File: src/rtl/leds_arbiter.sv
// ============================================================================
// Module  : leds_arbiter
// Brief   : Tick-paced round-robin sharing of a 4-bit LED bank between
//           NUM_REQ pattern sources, with minimum hold and idle animation.
// Revision: 1.0
// ============================================================================
`default_nettype none

module leds_arbiter #(
    parameter int NUM_REQ       = 4,
    parameter int COUNTER_WIDTH = 24,
    parameter int HOLD_TICKS    = 4,
    parameter int HOLD_WIDTH    = 8
) (
    input  logic                 CLK,
    input  logic                 RSTN,
    input  logic [NUM_REQ-1:0]   REQ,
    input  logic [4*NUM_REQ-1:0] PATTERN,
    input  logic [3:0]           IDLE_PATTERN,
    output logic [NUM_REQ-1:0]   GNT,
    output logic                 TICK,
    output logic                 BUSY,
    output logic [3:0]           DATA
);

    localparam int                    IDX_W         = (NUM_REQ > 1) ? $clog2(NUM_REQ) : 1;
    localparam logic [0:0]            ST_IDLE       = 1'b0;
    localparam logic [0:0]            ST_GRANT      = 1'b1;
    localparam logic [HOLD_WIDTH-1:0] C_HOLD_RELOAD = HOLD_WIDTH'(HOLD_TICKS - 1);
    localparam logic [IDX_W-1:0]      C_PTR_RESET   = IDX_W'(NUM_REQ - 1);

    logic [COUNTER_WIDTH-1:0] cnt_q,   cnt_d;
    logic                     tick_q,  tick_d;
    logic [0:0]               state_q, state_d;
    logic [NUM_REQ-1:0]       gnt_q,   gnt_d;
    logic [IDX_W-1:0]         owner_q, owner_d;
    logic [HOLD_WIDTH-1:0]    hold_q,  hold_d;
    logic [IDX_W-1:0]         ptr_q,   ptr_d;
    logic                     busy_q,  busy_d;
    logic [3:0]               data_q,  data_d;

    logic                     win_found;
    logic [IDX_W-1:0]         win_idx;
    logic [IDX_W-1:0]         cand;
    logic [NUM_REQ-1:0]       win_onehot;
    logic [3:0]               owner_pattern;
    logic                     owner_req;

    // Scan starts just after the pointer, so the pointer itself is tried last.
    always_comb begin : p_pick
        win_found = 1'b0;
        win_idx   = '0;
        cand      = '0;
        for (int i = 1; i <= NUM_REQ; i++) begin
            cand = IDX_W'((int'(ptr_q) + i) % NUM_REQ);
            if (!win_found && REQ[cand]) begin
                win_found = 1'b1;
                win_idx   = cand;
            end
        end
    end

    always_comb begin : p_decode
        win_onehot    = '0;
        owner_pattern = '0;
        for (int i = 0; i < NUM_REQ; i++) begin
            if (win_idx == IDX_W'(i)) begin
                win_onehot[i] = 1'b1;
            end
            if (owner_q == IDX_W'(i)) begin
                owner_pattern = PATTERN[4*i +: 4];
            end
        end
    end

    assign owner_req = |(REQ & gnt_q);

    always_comb begin : p_next
        cnt_d   = cnt_q + COUNTER_WIDTH'(1);
        tick_d  = &cnt_q;
        state_d = state_q;
        gnt_d   = gnt_q;
        owner_d = owner_q;
        hold_d  = hold_q;
        ptr_d   = ptr_q;
        busy_d  = busy_q;
        data_d  = (state_q == ST_GRANT) ? owner_pattern : IDLE_PATTERN;

        if (tick_q) begin
            if (state_q == ST_GRANT && owner_req && hold_q != '0) begin
                hold_d = hold_q - HOLD_WIDTH'(1);
            end else if (win_found) begin
                // Covers idle pickup, early release and hold expiry alike.
                state_d = ST_GRANT;
                gnt_d   = win_onehot;
                owner_d = win_idx;
                ptr_d   = win_idx;
                hold_d  = C_HOLD_RELOAD;
                busy_d  = 1'b1;
            end else begin
                state_d = ST_IDLE;
                gnt_d   = '0;
                hold_d  = '0;
                busy_d  = 1'b0;
            end
        end
    end

    always_ff @(posedge CLK) begin
        if (!RSTN) begin
            cnt_q   <= '0;
            tick_q  <= 1'b0;
            state_q <= ST_IDLE;
            gnt_q   <= '0;
            owner_q <= '0;
            hold_q  <= '0;
            ptr_q   <= C_PTR_RESET;
            busy_q  <= 1'b0;
            data_q  <= 4'b0000;
        end else begin
            cnt_q   <= cnt_d;
            tick_q  <= tick_d;
            state_q <= state_d;
            gnt_q   <= gnt_d;
            owner_q <= owner_d;
            hold_q  <= hold_d;
            ptr_q   <= ptr_d;
            busy_q  <= busy_d;
            data_q  <= data_d;
        end
    end

    assign GNT  = gnt_q;
    assign TICK = tick_q;
    assign BUSY = busy_q;
    assign DATA = data_q;

endmodule

`default_nettype wire

File: config.mk
export PLATFORM = ihp-sg13g2
export DESIGN_NAME = leds_arbiter
export DESIGN_NICKNAME = d
export VERILOG_FILES = /design/src/rtl/leds_arbiter.sv
export SDC_FILE = /design/constraint.sdc
export NUM_CORES = 1
export LEC_CHECK = 0
export BUFFER_PORTS_ARGS = -buffer_cell sg13g2_buf_4
export CORE_ASPECT_RATIO = 0.75
export CORE_MARGIN = 20
export CORE_UTILIZATION = 46
export DETAILED_ROUTE_END_ITERATION = 16
export GPL_TIMING_DRIVEN = 0
export HOLD_SLACK_MARGIN = 0.08
export PLACE_DENSITY = 0.68
export SYNTH_ARGS = -nofsm -noshare
export SYNTH_HDL_FRONTEND = slang
export SYNTH_SLANG_ARGS = --single-unit
File: constraint.sdc
create_clock -name CLK -period 1.09 [get_ports CLK]
set_input_delay 0.1635 -clock CLK [delete_from_list [all_inputs] [get_ports CLK]]
set_output_delay 0.1635 -clock CLK [all_outputs]
set_load 0.02 [all_outputs]
## Word level (Yosys, flattened, before mapping)

Index checks and enable logic that the tools add are counted.

| word-level totals | value |
|---|---|
| output and inout port bits | 10 |
| word-level logic and storage cells | 70 |
| register bits after elaboration | 46 |
| input port bits | 26 |

| operators by class | value |
|---|---|
| $add $sub $neg | 6 |
| $lt $le $gt $ge | 4 |
| reduce and logical (&&, ||, !) cells | 15 |
| bitwise gates (word level) | 2 |
| equality and inequality tests | 6 |
| multiplexer cells | 29 |

Operator list:

| operator | number |
|---|---|
| adder 24 x 1 -> 24 bit (second input constant) | 1 |
| two-way mux 4 bit | 6 |
| AND reduction 24 bit | 1 |
| two-way mux 1 bit | 13 |
| less-than comparator 2 x 3 -> 1 bit (second input constant) | 4 |
| two-way mux 2 bit | 5 |
| binary-select mux 1 bit (select 2 bit) | 4 |
| == test 2 bit (second input constant) | 4 |
| two-way mux 8 bit | 1 |
| nonzero test 8 bit | 1 |
| subtractor 8 x 1 -> 8 bit (second input constant) | 1 |
| logical AND 1 bit | 5 |
| adder 2 x 1 -> 2 bit (second input constant) | 2 |
| adder 2 bit (second input constant) | 2 |
| bitwise AND 4 bit | 1 |
| == test 2 x 1 -> 1 bit (second input constant) | 2 |
| logical NOT 2 bit | 2 |
| OR reduction 4 bit | 1 |
| logical NOT 1 bit | 3 |
| AND reduction 3 bit | 1 |
| AND reduction 2 bit | 1 |
| inverter 1 bit | 1 |

## Longest topological paths before layout

Gate-level depths: netlist of run 1.

| depth | value |
|---|---|
| depth in word-level cells | 16 |
| mapped depth | 7 |
| depth with buffers taken out | 5 |

## Worst setup path before layout of run 1

Ideal clock, no wire load.

| timing path | value |
|---|---|
| path kind | flip-flop to flip-flop |
| from | register hold_q[0] |
| to | register gnt_q[0], in the netlist GNT[0] |
| path slack | 18 ps |
| setup time | 119 ps |
| clock period less this slack | 1,072 ps |
| data required time | 971 ps |
| arrival | 953 ps |
| buffers on the path | 1 |
| cell stages (with the launch flop) | 7 |
| path through | dfrbpq_1 > nor3_2 > nand3_1 > a21o_1 > buf_4 > nor4_1 > nand2b_1 |

| between the ends | value |
|---|---|
| longest elaborated chain between the ends | 4 |

Ends and longest elaborated chain:

| item | line | source |
|---|---|---|
| from (decl) | 37 | `logic [HOLD_WIDTH-1:0] hold_q, hold_d;` |
| from (signal assigned) | 126 | `hold_q <= hold_d;` |
| nonzero test 8 bit | 90 | `if (state_q == ST_GRANT && owner_req && hold_q != '0) begin` |
| logical AND 1 bit | 90 |  |
| inverter 1 bit (no source line) | -- |  |
| AND reduction 2 bit (no source line) | -- |  |
| to (signal assigned) | 124 | `gnt_q <= gnt_d;` |
| to (decl) | 35 | `logic [NUM_REQ-1:0] gnt_q, gnt_d;` |

Every way passes these cells.
A chain may end at the register's enable or synchronous reset.

## Final worst setup path of run 1

| timing path | value |
|---|---|
| from | register cnt_q[6] |
| to | register cnt_q[21] |

| between the ends | value |
|---|---|
| longest elaborated chain between the ends | 1 |

Ends and longest elaborated chain:

| item | line | source |
|---|---|---|
| from (decl) | 32 | `logic [COUNTER_WIDTH-1:0] cnt_q, cnt_d;` |
| from (signal assigned) | 121 | `cnt_q <= cnt_d;` |
| adder 24 x 1 -> 24 bit | 79 | `cnt_d = cnt_q + COUNTER_WIDTH'(1);` |

Every way passes these cells.

==> qor.csv, run 1 <==
metric;value;unit
status;finished, violations left;
violations;negative setup slack;
crit_path_start_kind;flop;
final.setup_skew;0.009417;ns
dieArea;0.01910;sq mm
syn-cell-area;0.004409;sq mm
p_leak;217.6;nW
grt_setup_unrepaired;yes;
h-tree-depth;3;
mostFrequentLayoutCell;tiehi;
antennaDiodeCount;0;
cp_max_fo;8;
overflow;0;
tightest_slew;0.2404;ns
cap_violations;0;
place_congestion;0.5561;
antenna_found_initial;0;
clock_latency;0.23;ns
synth_seq_area_share;0.5111;
die_y;124.8;microns
whs;0.1575;ns
ir_worst_vdd;0.005627;V
hold_class;in2reg;
ys_ff_latch;46;
cts_tree;built;
grt_pass1_vias;2162;
ios;36;
finalPower;3.133;mW
clock_path_buffers;2;
die_w;153.0;microns
period_needed;1.132;ns
cp.required;1.20;ns
post-route-worst-setup-slack;-0.04180;ns
drtPass1Iterations;4;
drc_errors;0;
ctsHoldBuffers;0;
setup_viol;4;
drt-total-wl;8487;microns
yosysWarnings;1;
grt_usage;0.05926;
synthCells;260;
arrival;1.24;ns
drtIter0Drc;62;
setup.worst_path.class;reg2reg;
fin_nets;425;
ys_types;32;
n_tap_cell;0;
final_cell_mix;tiehi (46), buf_1 (44), buf_4 (44), nor2_1 (36), dfrbpq_1 (28);
port_buffers;34;
grt_max_degree;9;
core-area;0.008954;sq mm
vias;2129;
post-dp-hpwl;6072;microns
drv_fanout;0;
dr_wl_metal4;159;microns
clk_pin_slew_worst_paths;0.04;ns
wl_per_cell;21.27;microns
start_util;0.4924;
grt_pass1_wl;13040;microns
max_freq;883.6;MHz
drt.antenna.violating_nets;0;
finalMaxSlewViolations;0;
slew_headroom;0.9041;
avgSynthCellArea;16.96;sq um
dr_wl_metal3;4179;microns
clock_sink_count;46;
fin_crit_sh;1.038;
final_layout_size_suffix_gt1_frac;0.2556;
power_per_cell_area;521.5;mW/mm^2
metal2Wirelength;4148;microns
cts_root_buf;buf_4;
area_growth;36.26;%
vias_per_cell;5.336;
num_rows;21;
cts_buffers;9;
endpoint_kind;flop;
hold_viol_final;0;
metrics by stage:
step | worst slack, ns | TNS [ns] | cell area (sq um) | util | instances
after floorplan | 0.01771 | 0 | 4736 | - | 305
after global placement | -0.1035 | -0.6761 | 5229 | 0.5840 | 339
after detailed placement | -0.3136 | -4.660 | 5309 | 0.5929 | 350
after CTS | 0.0008206 | 0 | 5719 | 0.6387 | 376
after global routing | -0.1461 | -1.611 | 6007 | 0.6709 | 399
final | -0.04180 | -0.07810 | 6007 | 0.6709 | 399
metal layers:
metal	global-route usage	up-vias	share of wire
Metal1	-	1168	-
Metal2	0.1323	927	0.49
Metal3	0.1074	34	0.49
Metal4	0	0	0.019
Metal5	0	-	0
path summary, 6_finish.rpt:
| path | from | to | slack, ns | cells after the start |
|---|---|---|---|---|
| worst max-delay path | cnt_q[6] | cnt_q[21] | -0.04 | 7 |
| worst max register to register | cnt_q[6] | cnt_q[21] | -0.04 | 7 |
| worst min-delay path | IDLE_PATTERN[0] | DATA[0] | 0.16 | 4 |
| worst min register to register | hold_q[7] | hold_q[7] | 0.31 | 2 |
synthesized netlist by cell type:
| cell | count | share of area |
|---|---|---|
| o21ai_1 | 11 | 0.023 |
| buf_4 | 1 | 0.0033 |
| xor2_1 | 7 | 0.023 |
| nand4_1 | 6 | 0.015 |
| nand2b_1 | 4 | 0.0082 |
| a21oi_1 | 19 | 0.039 |
| a21o_1 | 3 | 0.0086 |
| nand3_1 | 14 | 0.029 |
| a221oi_1 | 1 | 0.0033 |
| and4_1 | 3 | 0.0099 |
| nor4_1 | 6 | 0.015 |
| mux4_1 | 4 | 0.035 |
| nor4_2 | 2 | 0.0099 |
| inv_2 | 1 | 0.0016 |
| buf_2 | 2 | 0.0041 |
| nor3_2 | 2 | 0.0074 |
| or4_1 | 1 | 0.0033 |
| a22oi_1 | 5 | 0.012 |
| dfrbpq_1 | 46 | 0.51 |
| inv_1 | 15 | 0.019 |
| tiehi | 1 | 0.0016 |
| xnor2_1 | 15 | 0.049 |
| mux2_1 | 1 | 0.0041 |
| nand2_1 | 17 | 0.028 |
| nor2b_1 | 5 | 0.010 |
| nor2_1 | 36 | 0.059 |
| and2_1 | 8 | 0.016 |
| nor3_1 | 9 | 0.019 |
| and3_1 | 3 | 0.0086 |
| or2_1 | 3 | 0.0062 |
| a21oi_2 | 2 | 0.0066 |
| buf_1 | 7 | 0.012 |
where the power goes:
group | internal, mW | switching, mW
Clock | 0.309 | 0.368
Sequential | 2.29 | 0.00685
Combinational | 0.0794 | 0.0823
sequential cells by signal, summed over array words and instances, names as in the netlist:
register,count
BUSY,1
DATA,4
GNT,4
TICK,1
cnt_q,24
hold_q,8
owner_q,2
ptr_q,2
critical path, cell delays in order, from the launching register on:
cell,delay [ns]
dfrbpq_2,0.21
and4_1,0.18
nand3_1,0.07
buf_2,0.11
buf_8,0.09
nor4_2,0.17
xnor2_1,0.13
nor2_1,0.04
final cells by class:
cell class / count / area (sq um)
Buffer: 9 / 76.20
Clock buffer: 9 / 130.6
Clock inverter: 2 / 10.89
Fill cell: 448 / 2947
Inverter: 16 / 88.91
Multi-Input combinational cell: 187 / 2094
Sequential cell: 46 / 2286
Tie cell: 46 / 333.8
Timing Repair Buffer: 84 / 987.0
what timing repair did:
| item | 4_1_cts | 5_1_grt |
|---|---|---|
| endpoints found under the setup margin | 27 | 30 |
| gates resized for setup | 37 | 23 |
| pin swaps | 12 | 28 |
| setup buffers | 15 | 24 |
logic make-up (layout without fill, tap and decap cells):
| kind of cell | after synthesis | after routing | synth area share |
|---|---|---|---|
| buffers and inverters | 26 | 120 | 0.03910 |
| AO/OA/AOI/OAI | 41 | 41 | 0.09255 |
| AND/OR/NAND/NOR | 119 | 119 | 0.2445 |
| multiplexers | 5 | 5 | 0.03868 |
| other | 1 | 46 | 0.001646 |
| flip-flops | 46 | 46 | 0.5111 |
| XOR/XNOR | 22 | 22 | 0.07243 |
No activity file was read; power rests on OpenSTA's default activity.
==> run 2: changes to the inputs <==
- GPL_TIMING_DRIVEN: 0 -> default
- PLACE_DENSITY: 0.68 -> 0.65
- clock period: 1.09 -> 1.32 ns (I/O delays scaled with it)
==> run 2 against run 1 <==
- the run now ends clean
- clock power fell by 17%
- non-clock buffer count shrank 41
- flip-flop and latch count unchanged
- cell area shrank 9.7%
- setup slack gained 0.17 ns
- largest power group unchanged
- highest routed layer unchanged
==> qor.csv, run 2 (same netlist as run 1, synthesis figures left out) <==
metric;value;unit
finalPower;2.570;mW
drt-total-wl;7041;microns
post-dp-hpwl;5611;microns
dr_wl_metal4;79;microns
regMostFlops;cnt_q;
setup.worst_path.class;reg2reg;
clock_latency;0.23;ns
fin_crit_sh;0.9064;
post-route-worst-setup-slack;0.1235;ns
core-area;0.008954;sq mm
tightest_slew;0.2653;ns
slew_headroom;0.8942;
n_tap_cell;0;
drc_errors;0;
vias;1898;
finalMaxSlewViolations;0;
pwr-share-clk;0.218;
antenna_found_initial;0;
die_y;124.8;microns
period_needed;1.196;ns
clock_sink_count;46;
hold_class;in2reg;
overflow;0;
largest_reg_flops;24;
wl_per_cell;19.67;microns
max_freq;835.8;MHz
drtPass1Iterations;4;
drv_fanout;0;
clk_pin_slew_worst_paths;0.04;ns
p_switching;368.3;uW
detailed_place.area;0.005284;sq mm
area_growth;23.05;%
power_per_cell_area;473.7;mW/mm^2
cap_violations;0;
arrival;1.31;ns
grt_max_degree;9;
ios;36;
final.setup_skew;0.004826;ns
ir_worst_vdd;0.005300;V
ctsHoldBuffers;0;
fillers;474;
stdcell_area;0.005425;sq mm
metal2Wirelength;3180;microns
dpl_worst_slack;0.1461;ns
antennaDiodeCount;0;
grt_pass1_vias;1995;
grt_usage;0.05303;
netSwitchingFraction;0.1433;
cts_buffers;9;
post-cts-setup-buffer-count;0;
setup_viol;0;
dr_wl_metal3;3782;microns
seqPwrFrac;0.736;
drtIter0Drc;55;
final_cell_mix;dfrbpq_1 (46), tiehi (46), buf_4 (44), nor2_1 (36), a21oi_1 (19);
whs;0.1891;ns
cts_tree;built;
grt_setup_unrepaired;no;
crit_path_start_kind;flop;
fin_nets;384;
top_regs;cnt_q x24, hold_q x8;
die_w;153.0;microns
final_layout_size_suffix_gt1_frac;0.1425;
p_leak;246.1;nW
cp.required;1.44;ns
cp_max_fo;7;
dieArea;0.01910;sq mm
p_int;2.201;mW
grt_pass1_wl;11460;microns
tns;0;ns
final_core_util;0.6059;
hold_viol_final;0;
place_congestion;0.5659;
port_buffers;35;
cts_root_buf;buf_4;
p_comb_frac;0.046;
status;finished clean;
dpl.cell_count;347;
endpoint_kind;flop;
post_cts_resized;0;
start_util;0.4924;
h-tree-depth;3;
stdcell_count;358;
num_rows;21;
clock_path_buffers;2;
drt.antenna.violating_nets;0;
vias_per_cell;5.302;
run 2: changes by cell type in the layout (fill, tap and decap cells not counted), moves of 5 or more:
cell and change:
dfrbpq_2 -18, buf_1 -27, buf_2 -8, nor4_1 +6
dfrbpq_1 +18, buf_8 -5, nor4_2 -6
run 2: worst max-delay path, stage by stage (launching register included):
cell and delay [ns]:
dfrbpq_1 0.24, nor3_2 0.17, nand3_1 0.18, a21o_1 0.24, nor4_1 0.17, nand2b_1 0.09
run 2: final timing paths:
path,startpoint,cells after the start,slack (ns),to
worst max register to register,hold_q[0],5,0.12,GNT[0]
worst max-delay path,hold_q[0],5,0.12,GNT[0]
worst min-delay path,IDLE_PATTERN[0],4,0.19,DATA[0]
worst min register to register,cnt_q[23],1,0.29,TICK
run 2: area by class of cell:
| class | count | area, sq um | area share |
|---|---|---|---|
| inverters | 16 | 88.91 | 0.01639 |
| clock inverters | 2 | 10.89 | 0.002007 |
| tie cells | 46 | 333.8 | 0.06154 |
| clock buffers | 9 | 130.6 | 0.02408 |
| repair buffers | 52 | 631.4 | 0.1164 |
| flip-flops and latches | 46 | 2253 | 0.4154 |
| multi-input cells | 187 | 1976 | 0.3642 |
run 2: routing by layer:
metal | global-route usage | up-vias | share of wire
Metal1 | - | 1082 | -
Metal2 | 0.1099 | 798 | 0.45
Metal3 | 0.1025 | 18 | 0.54
Metal4 | 0 | 0 | 0.011
Metal5 | 0 | - | 0
run 2: power by group through the flow:
| stage | clock (mW) | sequential [mW] | combinational, mW |
|---|---|---|---|
| 5_1_grt | 0.638 | 1.89 | 0.132 |
| 4_1_cts | 0.582 | 1.89 | 0.118 |
| 3_5_place_dp | 0 | 1.92 | 0.118 |
| 6_report | 0.559 | 1.89 | 0.119 |
| 3_3_place_gp | 0 | 1.92 | 0.116 |
| 2_1_floorplan | 0 | 1.92 | 0.0519 |
==> run 3: changes to the inputs <==
- clock period: 1.32 -> 1.4 ns (I/O delays scaled with it)
==> run 3 against run 2 <==
- global-route usage rose by 0.073 points
- critical path depth did not move
- total power fell by 5.9%
- worst hold slack got worse by 0.012 ns
- sequential power fell by 6%
- critical path type unchanged
- critical endpoint is now GNT[1]
- largest power group unchanged
==> qor.csv, run 3 (same netlist as run 1, synthesis figures left out) <==
metric;value;unit
dieArea;0.01910;sq mm
period_needed;1.240;ns
antenna_found_initial;0;
tns;0;ns
grt_usage;0.05375;
r2r_start;hold_q[0];
drt.antenna.violating_nets;0;
critical_path_buf_inv_count;0;
clock_sink_count;46;
wl_per_cell;19.96;microns
final.setup_skew;0.005389;ns
post_cts_resized;0;
clock_path_buffers;2;
status;finished clean;
die_y;124.8;microns
drv_fanout;0;
hold_path_end;GNT[3];
dr_wl_metal4;13;microns
clock_latency;0.23;ns
vias_per_cell;5.275;
finalMaxSlewViolations;0;
top_regs;cnt_q x24, hold_q x8;
rr_worst_depth;5;
post-dp-hpwl;5678;microns
arrival;1.36;ns
vias;1878;
cts_root_buf;buf_4;
grt_pass1_vias;2012;
stdcell_count;356;
final_cell_mix;dfrbpq_1 (46), tiehi (46), buf_4 (44), nor2_1 (36), a21oi_1 (19);
dpl.cell_count;345;
overflow;0;
p_leak;246.2;nW
crit_chain;nor3_2 -> nand3_1 -> a21o_1 -> nor4_1 -> or2_1;
rr_endpoint;GNT[1];
drtPass1Iterations;4;
ctsHoldBuffers;0;
ir_worst_vdd;0.003499;V
core-area;0.008954;sq mm
crit_path_start_kind;flop;
ios;36;
final_core_util;0.6043;
grt_max_degree;9;
r2r_slack;0.16;ns
place_congestion;0.5727;
grt_setup_unrepaired;no;
h-tree-depth;3;
cp_top_family;simple AND/OR/NAND/NOR gates;
min-delay-start;RSTN;
grt_pass1_wl;11790;microns
crit_path_max_incr_delay;0.24;ns
n_tap_cell;0;
cap_violations;0;
setup.worst_path.class;reg2reg;
die_w;153.0;microns
metal2Wirelength;3380;microns
area_growth;22.72;%
setup_viol;0;
cp.required;1.52;ns
fin_nets;382;
clk_pin_slew_worst_paths;0.04;ns
tightest_slew;0.2570;ns
hold_viol_final;0;
endpoint_kind;flop;
num_rows;21;
final_layout_size_suffix_gt1_frac;0.1433;
dr_wl_metal3;3713;microns
drt-total-wl;7107;microns
power_per_cell_area;446.9;mW/mm^2
cp_max_fo;7;
critPathLaunch;hold_q[0];
drtIter0Drc;72;
cts_buffers;9;
largest_reg_flops;24;
cts_tree;built;
slew_headroom;0.8975;
hold_depth;3;
port_buffers;35;
drc_errors;0;
antennaDiodeCount;0;
post-cts-setup-buffer-count;0;
max_freq;806.5;MHz
hold_class;in2reg;
whs;0.1770;ns
slowest_stage;dfrbpq_1;
regMostFlops;cnt_q;
start_util;0.4924;
fin_crit_sh;0.8857;
run 3: metrics by stage:
step | setup WS, ns | total power, mW | cell area (sq um)
6_report | 0.1600 | 2.418 | 5411
5_1_grt | 0.08032 | 2.494 | 5411
4_1_cts | 0.1691 | 2.440 | 5411
3_5_place_dp | 0.1874 | 1.918 | 5269
3_3_place_gp | 0.2236 | 1.917 | 5269
2_1_floorplan | 0.3277 | 1.858 | 4736
run 3: metal layers:
metal,vias up,track usage,part of all wire
Metal2,793,0.1145,0.48
Metal4,0,0,0.0018
Metal5,-,0,0
Metal3,6,0.1016,0.52
Metal1,1079,-,-
run 3: cell type report:
| cell class | count | area (sq um) |
|---|---|---|
| sequential | 46 | 2253 |
| tie | 46 | 333.8 |
| inverter | 16 | 88.91 |
| fill | 468 | 3544 |
| timing repair buffer | 50 | 616.9 |
| multi-input combinational | 187 | 1976 |
| clock buffer | 9 | 130.6 |
| clock inverter | 2 | 10.89 |
run 3: worst max-delay path by stage:
stage	slack, ns	cells after the start	endpoint
floorplan	0.33	6	GNT[0]
global placement	0.22	5	GNT[0]
detailed placement	0.19	5	GNT[1]
CTS	0.17	5	GNT[1]
global route	0.08	7	cnt_q[15]
finish	0.16	5	GNT[1]
run 3: report_power, final:
part / internal (mW) / switching (mW)
logic: 0.0580 / 0.0547
registers: 1.78 / 0.00649
clock network: 0.240 / 0.281
total: 2.08 / 0.342
run 3: worst register-to-register path: stages, from the launching register on:
cell	delay (ns)
dfrbpq_1	0.24
nor3_2	0.18
nand3_1	0.19
a21o_1	0.23
nor4_1	0.19
or2_1	0.11
